===== src/rtl/if_id_stage.sv =====
// ============================================================================
// Module : if_id_stage
// Brief  : Fetch stage and IF/ID pipeline register with branch redirect,
//          stall hold, halt detection and a saturating stall-cycle counter.
// Rev    : 1.0
// ============================================================================
`default_nettype none

module if_id_stage #(
    parameter int                  PC_WIDTH   = 32,
    parameter logic [PC_WIDTH-1:0] RESET_PC   = '0,
    parameter logic [31:0]         NOP_INSTR  = 32'h0000_0000,
    parameter logic [31:0]         HALT_INSTR = 32'hFFFF_FFFF
) (
    input  logic                clk,
    input  logic                reset,
    input  logic                stall,
    input  logic                branch_taken,
    input  logic [PC_WIDTH-1:0] branch_target,
    output logic [PC_WIDTH-1:0] imem_addr,
    input  logic [31:0]         imem_rdata,
    output logic                id_valid,
    output logic [31:0]         id_instr,
    output logic [PC_WIDTH-1:0] id_pc,
    output logic [PC_WIDTH-1:0] id_pc_plus4,
    output logic [4:0]          rs,
    output logic [4:0]          rt,
    output logic [4:0]          rd,
    output logic                halted,
    output logic [15:0]         stall_cycles
);

    typedef enum logic [0:0] {
        ST_RUN    = 1'b0,
        ST_HALTED = 1'b1
    } state_t;

    state_t              state_q,       state_d;
    logic [PC_WIDTH-1:0] pc_q,          pc_d;
    logic                id_valid_q,    id_valid_d;
    logic [31:0]         id_instr_q,    id_instr_d;
    logic [PC_WIDTH-1:0] id_pc_q,       id_pc_d;
    logic [PC_WIDTH-1:0] id_pc_plus4_q, id_pc_plus4_d;
    logic                halted_q,      halted_d;
    logic [15:0]         stall_cnt_q,   stall_cnt_d;

    logic [PC_WIDTH-1:0] pc_plus4;
    logic                halt_in_id;

    assign pc_plus4   = pc_q + PC_WIDTH'(4);
    assign halt_in_id = id_valid_q && (id_instr_q == HALT_INSTR);

    always_comb begin
        state_d       = state_q;
        pc_d          = pc_q;
        id_valid_d    = id_valid_q;
        id_instr_d    = id_instr_q;
        id_pc_d       = id_pc_q;
        id_pc_plus4_d = id_pc_plus4_q;
        halted_d      = halted_q;
        stall_cnt_d   = stall_cnt_q;

        if (state_q == ST_HALTED) begin
            id_valid_d = 1'b0;
            id_instr_d = NOP_INSTR;
            halted_d   = 1'b1;
        end else if (branch_taken) begin
            // Branch beats stall: the instruction in ID is on the wrong path.
            pc_d       = branch_target;
            id_valid_d = 1'b0;
            id_instr_d = NOP_INSTR;
        end else if (stall) begin
            if (stall_cnt_q != 16'hFFFF) begin
                stall_cnt_d = stall_cnt_q + 16'd1;
            end
        end else if (halt_in_id) begin
            state_d    = ST_HALTED;
            halted_d   = 1'b1;
            id_valid_d = 1'b0;
            id_instr_d = NOP_INSTR;
        end else begin
            pc_d          = pc_plus4;
            id_valid_d    = 1'b1;
            id_instr_d    = imem_rdata;
            id_pc_d       = pc_q;
            id_pc_plus4_d = pc_plus4;
        end
    end

    always_ff @(posedge clk or negedge reset) begin
        if (!reset) begin
            state_q       <= ST_RUN;
            pc_q          <= RESET_PC;
            id_valid_q    <= 1'b0;
            id_instr_q    <= NOP_INSTR;
            id_pc_q       <= '0;
            id_pc_plus4_q <= '0;
            halted_q      <= 1'b0;
            stall_cnt_q   <= 16'd0;
        end else begin
            state_q       <= state_d;
            pc_q          <= pc_d;
            id_valid_q    <= id_valid_d;
            id_instr_q    <= id_instr_d;
            id_pc_q       <= id_pc_d;
            id_pc_plus4_q <= id_pc_plus4_d;
            halted_q      <= halted_d;
            stall_cnt_q   <= stall_cnt_d;
        end
    end

    assign imem_addr    = pc_q;
    assign id_valid     = id_valid_q;
    assign id_instr     = id_instr_q;
    assign id_pc        = id_pc_q;
    assign id_pc_plus4  = id_pc_plus4_q;
    assign halted       = halted_q;
    assign stall_cycles = stall_cnt_q;

    // Bubbles present register 0 so the stall unit never sees a false hazard.
    assign rs = id_valid_q ? id_instr_q[25:21] : 5'd0;
    assign rt = id_valid_q ? id_instr_q[20:16] : 5'd0;
    assign rd = id_valid_q ? id_instr_q[15:11] : 5'd0;

endmodule

`default_nettype wire


===== config.mk =====
export PLATFORM = ihp-sg13g2
export DESIGN_NAME = if_id_stage
export DESIGN_NICKNAME = d
export VERILOG_FILES = /design/src/rtl/if_id_stage.sv
export SDC_FILE = /design/constraint.sdc
export NUM_CORES = 1
export LEC_CHECK = 0
export BUFFER_PORTS_ARGS = -buffer_cell sg13g2_buf_2
export CAP_MARGIN = 10
export CORE_MARGIN = 24
export CORE_UTILIZATION = 52
export DETAILED_ROUTE_END_ITERATION = 6
export GPL_ROUTABILITY_DRIVEN = 0
export PLACE_DENSITY = 0.82
export SLEW_MARGIN = 10
export SYNTH_ARGS = -nofsm -noshare
export SYNTH_HDL_FRONTEND = slang
export SYNTH_SLANG_ARGS = --single-unit

===== constraint.sdc =====
create_clock -name clk -period 2 [get_ports clk]
set_input_delay 0.1 -clock clk [delete_from_list [all_inputs] [get_ports clk]]
set_output_delay 0.1 -clock clk [all_outputs]
set_load 0.1 [all_outputs]

==> metrics.yaml, run 1 <==
worst-path-buf-inv: 3
hp-class: "input port to register"
avgSynthCellArea_um2: 17.62
yosysSeqAreaShare: 0.5752
hold_viol: 0
setup_viol_count_final: 0
synthSimpleGateAreaFrac: 0.1434
clkTransAtPathRegs_ns: 0.03
leakage_nw: 545.9
ys_types: 28
synth.area.mux_share: 0.01910
fin_area_mm2: 0.01717
metal2_length_um: 18090
yosys_warnings: 1
failed_checks: "fanout limit"
slowest_stage: "dfrbpq_1"
fin_ws_ns: 0.2729
synth.cell_area_mm2: 0.01235
final_cell_mix: "buf_2 (234), dfrbpq_1 (145), o21ai_1 (96)"
start_util: 0.5302
end_kind: "register"
period_share: 0.8635
wl_metal3_um: 15040
via_count: 6821
finClkSkew_ns: 0.009377
cts-root-buf: "buf_8"
cts_buffers: 49
cts_sinks: 145
grt.overflow.total: 0
grt_pass1_wl_um: 52680
required_ns: 2.23
synth_comb_area_leader: "compound AO/OA/AOI/OAI gates"
worstPathMaxFanout: 8
worstPathArrival_ns: 1.96
viasPerCell: 6.269
antenna_found_initial: 0
reg2reg_slack_ns: 0.27
nFillCells: 927
coreArea_mm2: 0.02330
synth_xor_area_frac: 0.05054
drc: 0
std_cell_rows: 40
cts_tree: "done"
dr.first_iter.drc_count: 664
port_buffers: 228
rsz0062_at_grt: "no"
ctsResizeCount: 0
run_status: "finished, violations left"
crit_chain: "nand4_1 -> nor4_1 -> nand3_1 -> nand2_1 -> buf_8 -> buf_1 -> buf_1 -> nand2_1 -> o21ai_1"
nets: 1143
netlist_instances: 701
worstSetupPathType: "register to register"
die_area_mm2: 0.04085
num_antenna_cells: 0
peakVddDrop_mv: 5.554
worst_slew_pin_slew_ns: 0.4129
synth_seq_cells: 145
slew_viol_final: 0
grt_max_degree: 17
dpl_worst_slack_ns: 0.2028
io-pin-count: 229
syn-num-nets: 769
die_y_um: 202.1
crit_family: "simple AND/OR/NAND/NOR gates"
slew_headroom: 0.8353
insertion_delay_ns: 0.37
synth-compound-area-share: 0.1450
ys_top_cells_by_area: "dfrbpq_1 (58%), o21ai_1 (7.1%), a22oi_1 (4.9%), nand2_1 (4.7%), xnor2_1 (3.9%)"
drive_above_1_share: 0.2638
htreeDepth: 5
start_kind: "register"
dp_hpwl_um: 23540
final_common_cell: "buf_2"
setup_tns_ns: 0
globalRouteTotalUtil: 0.1131
cpPeakStageDelay_ns: 0.23
dr.pass1.iters: 5
cts.path.max_buffers: 3
top_layer_used: "Metal5"
avgRoutedWirePerCell_um: 32.45
yosysTopAreaCell: "dfrbpq_1"
synth_top_area_share: 0.5752
max_freq_mhz: 579.0
synth_ff_type: "dfrbpq_1"
power.density_mw_per_mm2: 638.9
drv_cap: 0
wirelength_um: 35310
dr_wl_metal4_um: 2120
taps: 0
dpl_cell_area_mm2: 0.01459
area_growth_pct: 39.01
antenna_left: 0
die_w_um: 202.1
grt_pass1_vias: 6802
drv_fanout: 1
final_cells: 1088
min_period_ns: 1.727
place_inst: 961
synthesized netlist by cell type (all sizes together) (10+ instances only):
| library cell | count |
|---|---|
| nand3 | 16 |
| xnor2 | 33 |
| dfrbpq | 145 |
| nand2b | 17 |
| mux2 | 13 |
| xor2 | 10 |
| a21oi | 12 |
| nand2 | 80 |
| o21ai | 96 |
| a21o | 16 |
| nand4 | 16 |
| inv | 57 |
| nor2 | 22 |
| a22oi | 56 |
| and2 | 23 |
| buf | 59 |
flip-flops by register name, indices dropped and copies added (netlist names):
register and cells:
state_q 1, id_instr 32, id_pc_plus4 30, imem_addr 32, id_valid 1, stall_cycles 16
halted 1, id_pc 32
area by class of cell:
type	count	area [um^2]	share of cell area
Inverter	57	310.3	0.01807
Clock inverter	15	81.65	0.004755
Timing Repair Buffer	382	3749	0.2183
Clock buffer	49	1504	0.08760
Sequential cell	145	7103	0.4137
Multi-Input combinational cell	440	4424	0.2576
logic make-up after synthesis:
logic type | count (synthesis)
DFF | 145
and+or+nand+nor | 204
AOI/OAI and AO/OA | 180
muxes | 13
buffers and inverters | 116
xor gates and xnor gates | 43
worst paths after layout:
kind,start,to,depth (start not counted)
setup / recovery,id_instr[21],id_pc_plus4[21],9
hold / removal,branch_target[19],imem_addr[19],4
setup reg to reg,id_instr[21],id_pc_plus4[21],9
hold reg to reg,id_pc[17],id_pc[17],2
max in group asynchronous,reset,id_instr[22],5
min in group asynchronous,reset,imem_addr[7],2
worst reg2reg max path, stage delays in order, from the launching register on:
cell and delay, ns:
dfrbpq_1 0.23, nand4_1 0.21, nor4_1 0.23, nand3_1 0.18, nand2_1 0.21, buf_8 0.14, buf_1 0.15, buf_1 0.13
nand2_1 0.06, o21ai_1 0.04
power by group:
group          switching, mW  total (mW)  internal, mW
clock                   1.08        3.47          2.39
sequential             0.254        4.74          4.48
combinational           2.18        2.76         0.583
total                   3.51        11.0          7.46
routing by layer:
metal,up-vias,GRT usage
Metal2,3195,0.2887
Metal5,-,0
Metal3,344,0.1714
Metal4,14,0.005867
Metal1,3268,-
stage by stage:
stage / hold slack [ns] / power (mW) / util
2_1_floorplan: 0.1970 / 6.802 / -
3_3_place_gp: 0.2712 / 7.378 / 0.6264
3_5_place_dp: 0.2750 / 7.412 / 0.6264
4_1_cts: 0.002628 / 10.93 / 0.7358
5_1_grt: 0.01333 / 11.27 / 0.7371
6_report: 0.01635 / 10.97 / 0.7371
repair_timing:
action	in CTS	in global routing
setup buffers	0	4
hold endpoints to repair	62	0
endpoints found under the setup margin	0	1
hold buffers	59	0
Power figures use the tool's default switching activity.
==> inputs of run 2 (changes only) <==
- CORE_UTILIZATION: 52 -> 47
- GPL_TIMING_DRIVEN: not set -> 0
- PLACE_DENSITY: 0.82 -> 0.78
- clock period: 2 -> 1.51 ns (I/O delays scaled with it)
==> run 2 against run 1 <==
Compared with the run above: the run ends with fanout limit, setup timing unresolved; via count up 6.6%; total power up 36%; cell count up 7.4%; critical endpoint is now imem_addr[10]; largest cell class unchanged; highest routed layer unchanged.
==> metrics.yaml, run 2 (synthesized netlist as in run 1, its figures left out) <==
dr.pass1.iters: 4
setup_tns_ns: -1.014
fin_ws_ns: -0.08219
worstPathArrival_ns: 1.83
hold_viol: 0
start_kind: "register"
grt.overflow.total: 0
viasPerCell: 6.219
finClkSkew_ns: 0.006511
start_util: 0.4810
cts_buffers: 49
final_common_cell: "buf_2"
area_growth_pct: 53.66
run_status: "finished, violations left"
num_antenna_cells: 0
dr.first_iter.drc_count: 722
drv_fanout: 1
wirelength_um: 40320
via_count: 7270
globalRouteTotalUtil: 0.1141
worstSetupPathType: "register to register"
cts-root-buf: "buf_8"
wl_metal3_um: 17410
die_w_um: 210.1
antenna_left: 0
power.density_mw_per_mm2: 785.0
cts_tree: "done"
min_period_ns: 1.592
final_cell_mix: "buf_2 (244), buf_1 (102), o21ai_1 (96)"
nets: 1224
drv_cap: 0
slew_viol_final: 0
setup_viol_count_final: 28
grt_pass1_wl_um: 56570
cts_sinks: 145
dr_wl_metal4_um: 2596
failed_checks: "fanout limit, setup timing"
rsz0062_at_grt: "yes"
clkTransAtPathRegs_ns: 0.03
taps: 0
antenna_found_initial: 0
die_area_mm2: 0.04415
leakage_nw: 621.3
io-pin-count: 229
htreeDepth: 5
end_kind: "register"
insertion_delay_ns: 0.37
die_y_um: 210.1
peakVddDrop_mv: 16.87
worstPathMaxFanout: 4
grt_max_degree: 17
drive_above_1_share: 0.3618
cts.path.max_buffers: 3
dp_hpwl_um: 27790
max_freq_mhz: 628.1
period_share: 1.054
slew_headroom: 0.8708
drc: 0
port_buffers: 227
hp-class: "input port to register"
required_ns: 1.75
metal2_length_um: 20300
coreArea_mm2: 0.02568
grt_pass1_vias: 7071
avgRoutedWirePerCell_um: 34.49
whs_ns: 0.07198
std_cell_rows: 42
worst_slew_pin_slew_ns: 0.3239
run 2: cell types whose count changed in the layout (fill, tap and decap cells not counted), moves of 6 or more:
cell / change
buf_1: +14
buf_16: +9
buf_2: +10
buf_4: +11
buf_8: +31
dfrbpq_1: -50
dfrbpq_2: +50
dlygate4sd3_1: +6
nand2_1: -9
nand2_2: +9
run 2: path summary, 6_finish.rpt:
kind	from	to	slack [ns]	cells past startpoint
setup / recovery	id_instr[1]	imem_addr[10]	-0.08	12
hold / removal	branch_taken	state_q	0.07	3
setup reg to reg	id_instr[1]	imem_addr[10]	-0.08	12
hold reg to reg	id_pc_plus4[18]	id_pc_plus4[18]	0.28	2
max in group asynchronous	reset	imem_addr[12]	0.58	6
min in group asynchronous	reset	stall_cycles[14]	0.18	3
run 2: what timing repair did:
item | CTS | global route
gates resized for setup | 69 | 87
hold endpoints to repair | 65 | 0
pin swaps | 14 | 39
setup buffers | 26 | 34
hold buffers | 65 | 0
endpoints found under the setup margin | 115 | 123
run 2: metrics by stage:
step	cell area, um^2	power [mW]	util	worst slack [ns]	std cells
CTS	18080	14.69	0.7038	-0.01149	1141
detailed placement	14960	9.991	0.5827	-0.5720	990
floorplan	12450	9.049	-	-0.1874	701
global route	18980	15.29	0.7391	-0.1929	1169
global placement	14510	9.906	0.5651	-0.5864	928
finish	18980	14.90	0.7391	-0.08219	1169
run 2: area by class of cell:
type	count	area (um^2)
flip-flops and latches	145	7194
fillers	1022	6701
repair buffers	409	4607
multi-input cells	440	4552
clock buffers	49	1504
plain buffers	54	731.2
inverters	57	310.3
clock inverters	15	81.65
run 2: power by group:
part	total, mW	switching [mW]	internal (mW)
sequential	6.28	0.302	5.98
clock	4.60	1.43	3.17
combinational	4.02	3.03	0.993
total	14.9	4.76	10.1
run 2: critical path, cell delays in order (launching register included):
cell	delay (ns)
dfrbpq_2	0.20
nand4_1	0.16
buf_2	0.13
buf_1	0.08
nor4_2	0.14
nand4_1	0.14
buf_2	0.12
and2_2	0.11
buf_8	0.08
buf_16	0.07
buf_4	0.09
o21ai_1	0.06
a22oi_1	0.10
run 2: routing by layer:
layer   global-route usage  part of all wire
Metal2              0.2868              0.50
Metal3              0.1758              0.43
Metal4            0.006597             0.064
Metal5                   0          0.000050
==> inputs of run 3 (changes only) <==
- CORE_UTILIZATION: 47 -> 40
- PLACE_DENSITY: 0.78 -> 0.68
==> run 3 against run 2 <==
Compared with the run above: the run ends with fanout limit unresolved; largest cell class unchanged; first-iteration DRC count fell by 43%; core utilization fell by 12 points; critical endpoint is now id_pc_plus4[31]; total power decreased by 0.87%; die area rose by 13%; non-clock buffer count is 22 lower; highest routed layer is now Metal4; sequential power about the same; fmax grew 8.6%; worst setup slack improved by 0.13 ns.
==> metrics.yaml, run 3 (synthesized netlist as in run 1, its figures left out) <==
run_status: "finished, violations left"
failed_checks: "fanout limit"
cts_sinks: 145
worstPathArrival_ns: 1.70
leakage_nw: 882.2
crit_start: "imem_addr[2]"
period_share: 0.9706
final_core_util: 0.6209
peakVddDrop_mv: 12.30
cts-root-buf: "buf_8"
wirelength_um: 38030
antenna_found_initial: 0
dp_hpwl_um: 28790
io-pin-count: 229
htreeDepth: 5
setup_tns_ns: 0
min-delay-start: "branch_target[26]"
min_period_ns: 1.466
num_antenna_cells: 0
drv_fanout: 1
nets: 1202
place_inst: 991
hold_viol: 0
drive_above_1_share: 0.3461
nFillCells: 1475
fin_area_mm2: 0.01856
via_count: 6820
cts_tree: "done"
coreArea_mm2: 0.02988
dpl_cell_area_mm2: 0.01497
die_w_um: 223.7
drc: 0
required_ns: 1.75
finClkSkew_ns: 0.005247
max_freq_mhz: 682.3
final_cell_mix: "buf_2 (235), buf_1 (98), o21ai_1 (96)"
setup_viol_count_final: 0
std_cell_rows: 45
dr.pass1.iters: 5
final_common_cell: "buf_2"
grt_max_degree: 17
start_kind: "register"
metal2_length_um: 19230
timing.rr.start: "imem_addr[2]"
start_util: 0.4134
power.density_mw_per_mm2: 795.9
drv_cap: 0
end_kind: "register"
slew_viol_final: 0
globalRouteTotalUtil: 0.09688
area_growth_pct: 50.22
final_cells: 1147
port_buffers: 227
dr_wl_metal4_um: 1731
grt_pass1_wl_um: 54730
grt_pass1_vias: 6992
grt.overflow.total: 0
die_y_um: 223.7
worst_slew_pin_slew_ns: 0.3097
insertion_delay_ns: 0.37
antenna_left: 0
hp-class: "input port to register"
worstPathMaxFanout: 6
dr.first_iter.drc_count: 408
cts_buffers: 49
cts.path.max_buffers: 3
wl_metal3_um: 17070
taps: 0
avgRoutedWirePerCell_um: 33.15
rsz0062_at_grt: "yes"
viasPerCell: 5.946
worstSetupPathType: "register to register"
slew_headroom: 0.8765
clkTransAtPathRegs_ns: 0.03
die_area_mm2: 0.05006
finalPower_mw: 14.77
## run 3: changes by cell type in the layout (fill, tap and decap cells not counted), moves of 2 or more
cell	change
a21oi_1	+5
nand2_2	-2
buf_16	-3
a21oi_2	-5
buf_8	-5
buf_1	-4
buf_2	-9
nand2_1	+2
## run 3: what timing repair did
| item | CTS | global route |
|---|---|---|
| hold buffers | 64 | 0 |
| pin swaps | 13 | 18 |
| setup buffers | 11 | 20 |
| resized for setup | 66 | 59 |
| endpoints found under the hold margin | 64 | 0 |
| endpoints found under the setup margin | 117 | 111 |
## run 3: power by group
group | total [mW] | internal [mW] | switching [mW]
combinational | 3.94 | 0.945 | 2.99
sequential | 6.27 | 5.98 | 0.291
clock | 4.56 | 3.17 | 1.40
total | 14.8 | 10.1 | 4.68
## run 3: layer usage
metal | global-route usage | share of wire | vias up
Metal1 | - | - | 3386
Metal2 | 0.2364 | 0.51 | 3219
Metal3 | 0.1559 | 0.45 | 215
Metal4 | 0.004062 | 0.046 | 0
Metal5 | 0 | 0 | -
## run 3: worst paths after layout
check / slack (ns) / depth (start not counted) / end
worst max-delay path: 0.04 / 9 / id_pc_plus4[31]
worst min-delay path: 0.02 / 4 / imem_addr[26]
worst max register to register: 0.04 / 9 / id_pc_plus4[31]
worst min register to register: 0.28 / 2 / id_pc[25]
max in group asynchronous: 0.88 / 4 / stall_cycles[12]
min in group asynchronous: 0.11 / 2 / imem_addr[7]
## run 3: layout make-up
class                      instances  area (um^2)  share of cell area
buffer                            56        700.4             0.03774
clock buffer                      49         1504             0.08106
clock inverter                    15        81.65            0.004400
inverter                          57        310.3             0.01672
multi-input combinational        440         4509              0.2430
sequential                       145         7194              0.3877
timing repair buffer             385         4257              0.2294
## run 3: critical path: stages (launching register included)
cell      delay, ns
dfrbpq_2       0.20
buf_8          0.08
and3_1         0.12
buf_8          0.08
nand4_1        0.11
buf_4          0.12
nor4_2         0.19
and4_2         0.25
xnor2_1        0.09
o21ai_1        0.09
## run 3: stage by stage
stage	worst slack (ns)	hold WS (ns)
2_1_floorplan	-0.1874	0.1725
3_3_place_gp	-0.6248	0.2645
3_5_place_dp	-0.5199	0.2682
4_1_cts	0.002609	0.009025
5_1_grt	-0.05726	0.004444
6_report	0.04438	0.02414
